--- config.mk ---
export PLATFORM = asap7
export DESIGN_NAME = spi_mmio
export DESIGN_NICKNAME = d
export VERILOG_FILES = /design/src/rtl/spi_mmio_pkg.sv /design/src/rtl/spi_mmio_shifter.sv /design/src/rtl/spi_mmio.sv
export SDC_FILE = /design/constraint.sdc
export NUM_CORES = 1
export LEC_CHECK = 0
export ABC_AREA = 1
export BUFFER_PORTS_ARGS = -buffer_cell BUFx2_ASAP7_75t_R
export CAP_MARGIN = 30
export CORE_MARGIN = 2.5
export CORE_UTILIZATION = 53
export CORNER = BC
export DETAILED_ROUTE_END_ITERATION = 8
export PLACE_DENSITY = 0.82
export SYNTH_ARGS = -nofsm -noshare
export SYNTH_HDL_FRONTEND = slang
export SYNTH_SLANG_ARGS = --single-unit
--- constraint.sdc ---
# times in ps, capacitances in fF
create_clock -name slowed_clk -period 300 [get_ports slowed_clk]
set_clock_uncertainty 5 [all_clocks]
set_input_delay 75 -clock slowed_clk [delete_from_list [all_inputs] [get_ports slowed_clk]]
set_output_delay 75 -clock slowed_clk [all_outputs]
set_load 2 [all_outputs]
--- src/rtl/spi_mmio_pkg.sv ---
// Shared constants, FSM state type and status-word packing for the SPI MMIO master.
package spi_mmio_pkg;

  localparam logic [31:0] BASE_MEMORY = 32'hFFFF_FFF8;
  localparam logic [31:0] TOP_MEMORY  = 32'hFFFF_FFFF;
  // The decoded window is one aligned 8-byte block, so a mask compare covers it.
  localparam logic [31:0] ADDR_MASK   = ~(TOP_MEMORY ^ BASE_MEMORY);

  localparam int unsigned DATA_W = 8;
  localparam int unsigned DIV_W  = 8;
  localparam int unsigned BIT_W  = 3;

  // Register select is memAddress[2].
  localparam logic OFF_DATA = 1'b0;
  localparam logic OFF_CTRL = 1'b1;

  // CTRL/STATUS bit positions.
  localparam int unsigned CTRL_BUSY = 0;
  localparam int unsigned CTRL_RXV  = 1;
  localparam int unsigned CTRL_CSN  = 2;
  localparam int unsigned CTRL_OVR  = 3;

  typedef enum logic [1:0] {
    IDLE = 2'd0,
    LOW  = 2'd1,
    HIGH = 2'd2
  } spi_state_e;

  // Pack the status flags into the 32-bit STATUS read value; unused bits read 0.
  function automatic logic [31:0] status_word(input logic busy, input logic rxv,
                                              input logic csn, input logic ovr);
    logic [31:0] w;
    w            = '0;
    w[CTRL_BUSY] = busy;
    w[CTRL_RXV]  = rxv;
    w[CTRL_CSN]  = csn;
    w[CTRL_OVR]  = ovr;
    return w;
  endfunction

endpackage

--- src/rtl/spi_mmio_shifter.sv ---
// SPI mode-0 byte shifter: SCLK divider, bit sequencing, MOSI/MISO shift registers.
module spi_mmio_shifter
  import spi_mmio_pkg::*;
#(
  parameter int unsigned CLK_DIVIDER = 1
) (
  input  logic              slowed_clk,
  input  logic              reset,
  input  logic              start,
  input  logic [DATA_W-1:0] tx_byte,
  input  logic              spi_miso,
  output logic              busy,
  output logic              done_c,
  output logic [DATA_W-1:0] rx_byte,
  output logic              spi_sclk,
  output logic              spi_mosi
);

  localparam logic [DIV_W-1:0] DIV_LAST = DIV_W'(CLK_DIVIDER - 1);
  localparam logic [BIT_W-1:0] BIT_LAST = BIT_W'(DATA_W - 1);

  spi_state_e        state_q, state_d;
  logic [DIV_W-1:0]  div_q, div_d;
  logic [BIT_W-1:0]  bit_q, bit_d;
  logic [DATA_W-1:0] tx_q, tx_d;
  logic [DATA_W-1:0] rx_q, rx_d;
  logic              sclk_q, sclk_d;
  logic              mosi_q, mosi_d;
  logic              busy_q, busy_d;
  logic              div_hit;

  assign div_hit  = (div_q == DIV_LAST);
  assign busy     = busy_q;
  assign rx_byte  = rx_q;
  assign spi_sclk = sclk_q;
  assign spi_mosi = mosi_q;

  // Next-state logic: half-period divider, then toggle SCLK and shift.
  always_comb begin
    state_d = state_q;
    div_d   = div_q;
    bit_d   = bit_q;
    tx_d    = tx_q;
    rx_d    = rx_q;
    sclk_d  = sclk_q;
    mosi_d  = mosi_q;
    busy_d  = busy_q;
    done_c  = 1'b0;
    unique case (state_q)
      IDLE: begin
        if (start) begin
          state_d = LOW;
          tx_d    = tx_byte;
          mosi_d  = tx_byte[DATA_W-1];
          sclk_d  = 1'b0;
          div_d   = '0;
          bit_d   = '0;
          busy_d  = 1'b1;
        end
      end
      LOW: begin
        if (div_hit) begin
          state_d = HIGH;
          sclk_d  = 1'b1;
          rx_d    = {rx_q[DATA_W-2:0], spi_miso};
          div_d   = '0;
        end else begin
          div_d = div_q + DIV_W'(1);
        end
      end
      HIGH: begin
        if (div_hit) begin
          div_d  = '0;
          sclk_d = 1'b0;
          if (bit_q != BIT_LAST) begin
            state_d = LOW;
            tx_d    = {tx_q[DATA_W-2:0], 1'b0};
            mosi_d  = tx_q[DATA_W-2];
            bit_d   = bit_q + BIT_W'(1);
          end else begin
            state_d = IDLE;
            busy_d  = 1'b0;
            done_c  = 1'b1;
          end
        end else begin
          div_d = div_q + DIV_W'(1);
        end
      end
      default: begin
        state_d = IDLE;
        busy_d  = 1'b0;
        sclk_d  = 1'b0;
      end
    endcase
  end

  // State and pin registers; reset aborts any transfer immediately.
  always_ff @(posedge slowed_clk or posedge reset) begin
    if (reset) begin
      state_q <= IDLE;
      div_q   <= '0;
      bit_q   <= '0;
      tx_q    <= '0;
      rx_q    <= '0;
      sclk_q  <= 1'b0;
      mosi_q  <= 1'b0;
      busy_q  <= 1'b0;
    end else begin
      state_q <= state_d;
      div_q   <= div_d;
      bit_q   <= bit_d;
      tx_q    <= tx_d;
      rx_q    <= rx_d;
      sclk_q  <= sclk_d;
      mosi_q  <= mosi_d;
      busy_q  <= busy_d;
    end
  end

endmodule

--- src/rtl/spi_mmio.sv ---
// Memory-mapped SPI master: address decode, CTRL/STATUS flags, registered read data.
module spi_mmio
  import spi_mmio_pkg::*;
#(
  parameter int unsigned CLK_DIVIDER = 1
) (
  input  logic        slowed_clk,
  input  logic        reset,
  input  logic [31:0] memAddress,
  input  logic [31:0] memWriteData,
  input  logic        memWrite,
  input  logic [3:0]  byteMask,
  output logic [31:0] memReadData,
  output logic        spi_sclk,
  output logic        spi_mosi,
  input  logic        spi_miso,
  output logic        spi_cs_n
);

  logic              hit_c, off_c, wr_c, data_wr_c, ctrl_wr_c, start_c;
  logic              busy, done_c;
  logic [DATA_W-1:0] rx_byte;
  logic              unused_bits;

  logic              cs_n_q, cs_n_d;
  logic              ovr_q, ovr_d;
  logic              rxv_q, rxv_d;
  logic [DATA_W-1:0] rx_data_q, rx_data_d;
  logic [31:0]       rd_q, rd_d;

  assign hit_c     = ((memAddress & ADDR_MASK) == BASE_MEMORY);
  assign off_c     = memAddress[2];
  assign wr_c      = memWrite & hit_c & byteMask[0];
  assign data_wr_c = wr_c & (off_c == OFF_DATA);
  assign ctrl_wr_c = wr_c & (off_c == OFF_CTRL);
  // A DATA write on the edge busy falls still sees busy=1 and is rejected.
  assign start_c   = data_wr_c & ~busy;
  assign unused_bits = ^{memWriteData[31:DATA_W], byteMask[3:1]};

  assign memReadData = rd_q;
  assign spi_cs_n    = cs_n_q;

  spi_mmio_shifter #(
    .CLK_DIVIDER(CLK_DIVIDER)
  ) u_shifter (
    .slowed_clk(slowed_clk),
    .reset     (reset),
    .start     (start_c),
    .tx_byte   (memWriteData[DATA_W-1:0]),
    .spi_miso  (spi_miso),
    .busy      (busy),
    .done_c    (done_c),
    .rx_byte   (rx_byte),
    .spi_sclk  (spi_sclk),
    .spi_mosi  (spi_mosi)
  );

  // Flag updates and read mux; reads sample current register values only.
  always_comb begin
    cs_n_d    = cs_n_q;
    ovr_d     = ovr_q;
    rxv_d     = rxv_q;
    rx_data_d = rx_data_q;
    rd_d      = '0;
    if (start_c) begin
      rxv_d = 1'b0;
    end
    if (done_c) begin
      rxv_d     = 1'b1;
      rx_data_d = rx_byte;
    end
    if (data_wr_c && busy) begin
      ovr_d = 1'b1;
    end
    if (ctrl_wr_c) begin
      cs_n_d = memWriteData[CTRL_CSN];
      if (memWriteData[CTRL_OVR]) begin
        ovr_d = 1'b0;
      end
    end
    if (hit_c) begin
      if (off_c == OFF_CTRL) begin
        rd_d = status_word(busy, rxv_q, cs_n_q, ovr_q);
      end else begin
        rd_d = 32'(rx_data_q);
      end
    end
  end

  // Register file and read-data register.
  always_ff @(posedge slowed_clk or posedge reset) begin
    if (reset) begin
      cs_n_q    <= 1'b1;
      ovr_q     <= 1'b0;
      rxv_q     <= 1'b0;
      rx_data_q <= '0;
      rd_q      <= '0;
    end else begin
      cs_n_q    <= cs_n_d;
      ovr_q     <= ovr_d;
      rxv_q     <= rxv_d;
      rx_data_q <= rx_data_d;
      rd_q      <= rd_d;
    end
  end

endmodule
==> metrics.yaml, run 1 <==
status: "complete, no violations"
vdd_drop_max_mv: 2.30
dieArea_um2: 203
setup_viol: 0
setup_ws_ps: 51.1
antenna_cells: 0
rr_worst_depth: 9
relSlewSlack_pct: 65.2
synthFlopType: "DFFASRHQNx1"
rsz0062_at_grt: "false"
clkSinkCount: 49
reg2reg_slack_ps: 54
min-delay-start: "rx_data_q[5]"
dpl.cell_count: 498
cts_buffers: 5
r2r-start: "u_shifter.state_q[0]"
hold-worst-slack_ps: 33.0
hold_path.class: "reg2reg"
yosysSeqAreaShare_pct: 40.9
wire_per_inst_um: 1.73
drt-vias-per-instance: 5.73
cap_viol_max_count: 0
final_cell_mix: "BUFx2 (58), DFFASRHQNx1 (49), TIEHIx1 (49)"
cp_slowest_stage_delay_ps: 70
slowest_stage: "DFFASRHQNx1"
cp-start-kind: "flip-flop"
cts_tree: "done"
pin_count: 107
io_buffers: 53
timing.final.crit_share_pct: 83.0
critPathKind: "reg2out"
max_freq_ghz: 4.02
power.density_mw_per_mm2: 5700
synthesis.area_um2: 45.4
netlist.area_leader.share_pct: 40.9
grt_overflow: 0
drcViolationCount: 0
final.min_clock_period_ps: 249
synthArstFlopShare_pct: 100
synth_area_per_cell_um2: 0.135
grt_pass1_wl_um: 1410
path_buf_inv: 2
cp_top_family: "flip-flops"
drv_slew: 0
power_mw: 0.300
die_h_um: 14.3
drt_pass1_iterations: 3
synthToLayoutAreaGrowth_pct: 16.0
mostFrequentLayoutCell: "BUFx2"
antenna_left: 0
whs_endpoint: "memReadData[5]"
min_path_cells: 1
setup.worst_path.end_class: "primary output"
stdcell_count: 506
yosys-top-cells-area: "DFFASRHQNx1 (41%), NOR2x1 (8.7%), AO21x1 (6.6%)"
reg2reg_to: "u_shifter.tx_q[2]"
first_global_vias: 2752
wl_um: 874
cts.path.max_buffers: 2
yosysUniqueCellTypes: 31
synth_top_cell_by_area: "DFFASRHQNx1"
worst_ep_required_time_ps: 220
synth-seq-cells: 49
row_count: 33
worstSkewPairLatency_ps: 44
syn_inst: 337
final_nets: 511
worstPathArrival_ps: 169
path_max_fanout: 7
cts_resized: 0
ctsHoldBuffers: 0
design.core.area_um2: 81.8
worstMarginPinSlew_ps: 111
dpl.hpwl_um: 718
cts_setup_buffers: 0
gp_congestion: 0.518
drive_gt1_share_pct: 24.8
dpl_worst_slack_ps: 35.4
grt_usage_pct: 5.25
cp_cell_sequence: "INVx1, BUFx2"
hold_viol_final: 0
clk_pin_slew_ps: 35
grt_start_max_net_pins: 41
tns_ps: 0
cts_root_buffer: "BUFx2"
yosysWarningCount: 1
drt_iter0_drc: 42
power_leakage_nw: 26.2
fp.dieW_um: 14.3
vias: 2897
htreeDepth: 2
initial_core_util_pct: 55.5
## report_power, final
part	internal (mW)	leakage, nW	total, mW	switching, mW
clock	0.0423	0.484	0.125	0.0822
combinational	0.0141	20.8	0.0415	0.0274
sequential	0.134	4.92	0.134	0.0000000200
## per-layer routing
| metal | vias to the layer above | wire [um] | global-route usage, % |
|---|---|---|---|
| M2 | 1533 | 328 | 11.5 |
| M1 | 1145 | - | - |
| M6 | 2 | 0 | 0 |
| M3 | 171 | 407 | 9.85 |
| M5 | 2 | 63 | 2.35 |
| M7 | - | 0 | 0 |
| M4 | 44 | 75 | 1.93 |
## worst reg2reg max path, delay by kind of cell (launching register included)
family | cells | stage delay (ps)
and+or+nand+nor | 5 | 85
buffers and inverters | 4 | 79
DFF | 1 | 75
## cells in the mapped netlist, types with 6 or more instances
cell,n
NAND3x2,9
NOR2x2,6
DFFASRHQNx1,49
AO21x1,34
OAI21x1,23
NAND2x1,33
AND2x2,7
NOR2x1,45
INVx1,47
AND3x1,16
BUFx2,27
## area by class of cell
type | count | area, um2
fillers | 454 | 29.2
clock inverters | 2 | 0.160
inverters | 51 | 2.33
repair buffers | 59 | 4.45
flip-flops and latches | 49 | 18.6
multi-input cells | 200 | 21.5
well taps | 66 | 1.92
clock buffers | 6 | 0.539
tie cells | 73 | 3.19
## sequential cells by signal, summed over array words and instances, names as in the netlist
signal	cells
memReadData	8
rx_data_q	8
u_shifter.div_q	8
u_shifter.rx_byte	8
u_shifter.tx_q	7
u_shifter.bit_q	3
ovr_q	1
rxv_q	1
spi_cs_n	1
u_shifter.busy	1
u_shifter.spi_mosi	1
u_shifter.spi_sclk	1
u_shifter.state_q	1
## worst max-delay path by stage
stage / start / to / slack [ps] / cells after the start
floorplan: memAddress[31] / u_shifter.div_q[6] / 51 / 10
global placement: memAddress[27] / u_shifter.bit_q[2] / 37 / 11
detailed placement: memAddress[31] / u_shifter.bit_q[2] / 35 / 11
CTS: u_shifter.spi_sclk / spi_sclk / 51 / 2
global route: u_shifter.state_q[0] / u_shifter.spi_mosi / 44 / 9
finish: u_shifter.spi_sclk / spi_sclk / 51 / 2
## cell families (layout without fill, tap and decap cells)
logic type,after synthesis,in the layout,synth area share [%]
simple gates,129,129,31.0
flops,49,49,40.9
buf+inv,86,118,11.6
other cells,2,73,0.193
xor+xnor,4,4,1.41
compound gates,67,67,14.8
## metrics by stage
step	util (%)	area, um2
3_3_place_gp	63.5	51.9
6_report	64.3	52.6
5_1_grt	64.3	52.6
4_1_cts	64.3	52.6
2_1_floorplan	-	48.5
3_5_place_dp	63.5	51.9
No activity file was read; power rests on OpenSTA's default activity.
==> inputs of run 2 (changes only) <==
ABC_AREA = 0   (was 1)
CORE_UTILIZATION = 47   (was 53)
PLACE_DENSITY = 0.79   (was 0.82)
clock period = 201 ps   (was 300 ps; I/O delays follow)
==> run 2 against run 1 <==
  * Critical path depth grew 3
  * Clock power grew 46%
  * Synthesized cell count shrank 17%
  * Cell count shrank 7.5%
  * Die area shrank 0.32%
  * Routed wire length shrank 4.6%
  * Register-to-register slack lost 48 ps
==> metrics.yaml, run 2 <==
status: "complete, no violations"
max_freq_ghz: 5.13
path_max_fanout: 9
p_sw_mw: 0.169
cts_tree: "done"
rr_worst_depth: 5
worstPathArrival_ps: 219
yosysWarningCount: 1
netlist.area_leader.share_pct: 46.4
htreeDepth: 2
dpl.cell_count: 459
power.internal_mw: 0.305
hold_path.class: "in2async"
cts.path.max_buffers: 2
multi_input_area_um2: 17.3
worst_ep_required_time_ps: 225
drt-vias-per-instance: 5.94
pwr-share-clk_pct: 38.3
synth.most_common_cell: "DFFASRHQNx1"
drive_gt1_share_pct: 38.6
design.core.area_um2: 81.8
antenna_cells: 0
fp.dieW_um: 14.2
final.min_clock_period_ps: 195
synth_top_cell_by_area: "DFFASRHQNx1"
power_leakage_nw: 27.3
synth_area_per_cell_um2: 0.143
synth_commonest_cells: "DFFASRHQNx1 (49), BUFx2 (30), INVx1 (28), AND2x2 (23), NAND2x1 (22)"
drv_slew: 0
wl_um: 834
relSlewSlack_pct: 79.1
vias: 2781
power.density_mw_per_mm2: 9610
drcViolationCount: 0
reg2reg_slack_ps: 6
syn_inst: 281
path_buf_inv: 0
pin_count: 107
gp_congestion: 0.522
cp-start-kind: "flip-flop"
vdd_drop_max_mv: 3.73
cts_buffers: 5
reg2reg_to: "u_shifter.rx_byte[5]"
wire_per_inst_um: 1.78
clk_pin_slew_ps: 37
grt_usage_pct: 5.00
dieArea_um2: 203
timing.final.crit_share_pct: 97.1
synthesis.area_um2: 40.1
worstMarginPinSlew_ps: 66.9
cp_cell_sequence: "AND4x1, NAND2x1, OR3x1, AND2x2, AOI21x1"
die_h_um: 14.2
swShare_pct: 35.6
hold_viol_final: 0
mostFrequentLayoutCell: "BUFx2"
yosys-top-cells-area: "DFFASRHQNx1 (46%), BUFx2 (5.5%), OAI21x1 (5.2%)"
rsz0062_at_grt: "false"
initial_core_util_pct: 49.0
r2r-start: "u_shifter.div_q[3]"
cp_slowest_stage_delay_ps: 56
slowest_stage: "DFFASRHQNx1"
dpl.hpwl_um: 704
synthToLayoutAreaGrowth_pct: 23.1
setup.worst_path.end_class: "flip-flop"
io_buffers: 53
row_count: 33
first_global_vias: 2656
worstSkewPairLatency_ps: 44
synthFlopType: "DFFASRHQNx1"
p_seq_share_pct: 49.3
synth-seq-cells: 49
cap_viol_max_count: 0
final_cell_mix: "BUFx2 (57), DFFASRHQNx1 (49), TIEHIx1 (49)"
grt_start_max_net_pins: 18
fillCellCount: 448
seq_area_um2: 18.6
critPathKind: "reg2reg"
synthArstFlopShare_pct: 100
setup_viol: 0
drt_iter0_drc: 49
antenna_left: 0
cp_top_family: "simple AND/OR/NAND/NOR gates"
grt_pass1_wl_um: 1300
yosysUniqueCellTypes: 32
grt_overflow: 0
drt_pass1_iterations: 4
combPwrFrac_pct: 12.4
stdcell_count: 468
final_nets: 473
cts_root_buffer: "BUFx2"
yosysSeqAreaShare_pct: 46.4
clkSinkCount: 49
power_mw: 0.474
==> run 2: cell types whose count changed after synthesis, moves of 11 or more <==
cell,delta
AND2x2,+16
AO21x1,-28
AOI21x1,+11
INVx1,-19
NAND2x1,-11
NOR2x1,-40
OA211x2,+12
==> run 2: kinds of logic after synthesis <==
kind of cell	after synthesis	share of synthesized area (%)
simple gates	95	23.8
compound gates	69	19.3
buf+inv	66	10.3
flops	49	46.4
other cells	2	0.218
==> run 2: how the worst max path moves through the flow <==
stage / slack [ps] / depth (start not counted) / end / start
6_report: 6 / 5 / u_shifter.rx_byte[5] / u_shifter.div_q[3]
3_3_place_gp: -12 / 7 / u_shifter.div_q[5] / memAddress[25]
5_1_grt: 0.4 / 5 / u_shifter.rx_byte[5] / u_shifter.div_q[3]
2_1_floorplan: 0.1 / 6 / u_shifter.busy / memAddress[25]
3_5_place_dp: -12 / 7 / memReadData[6] / memAddress[16]
4_1_cts: 5 / 5 / u_shifter.rx_byte[3] / u_shifter.div_q[3]
==> run 2: metal layers <==
metal / part of all wire, % / vias to the layer above / GRT usage (%) / wire length, um
M6: 0 / 0 / 0 / 0
M5: 4.2 / 0 / 1.46 / 35
M7: 0 / - / 0 / 0
M2: 39 / 1487 / 11.3 / 328
M1: - / 1087 / - / -
M3: 44 / 179 / 9.51 / 371
M4: 12 / 28 / 2.11 / 100
==> run 2: timing repair <==
| item | in CTS | in global routing |
|---|---|---|
| hold buffers | 0 | 0 |
| endpoints found under the setup margin | 1 | 4 |
| hold endpoints to repair | 0 | 0 |
| setup buffers | 1 | 0 |
| pin swaps | 0 | 1 |
| gates resized for setup | 0 | 1 |
==> run 2: power groups by stage <==
stage          registers (mW)  clock network (mW)  logic (mW)
2_1_floorplan           0.242                   0      0.0416
3_3_place_gp            0.241                   0      0.0569
3_5_place_dp            0.241                   0      0.0574
4_1_cts                 0.234               0.184      0.0575
5_1_grt                 0.234               0.194      0.0629
6_report                0.234               0.182      0.0588
==> run 2: area by class of cell <==
type / instances / area share [%]
inverter: 30 / 2.72
sequential: 49 / 37.7
tie: 73 / 6.48
clock buffer: 5 / 0.739
timing repair buffer: 78 / 12.4
clock inverter: 3 / 1.03
tap: 66 / 3.90
multi-input combinational: 164 / 35.0
==> run 2: through the flow <==
stage / instance area [um2] / utilization, % / worst slack, ps / hold slack, ps / TNS, ps
after global routing: 49.3 / 60.3 / 0.446 / 7.40 / 0
after floorplan: 43.2 / - / 0.111 / 32.3 / 0
after CTS: 49.3 / 60.3 / 5.17 / 9.34 / 0
after detailed placement: 48.3 / 59.1 / -11.9 / 33.8 / -223
after global placement: 48.3 / 59.1 / -11.5 / 33.3 / -201
final: 49.3 / 60.3 / 5.89 / 9.38 / 0
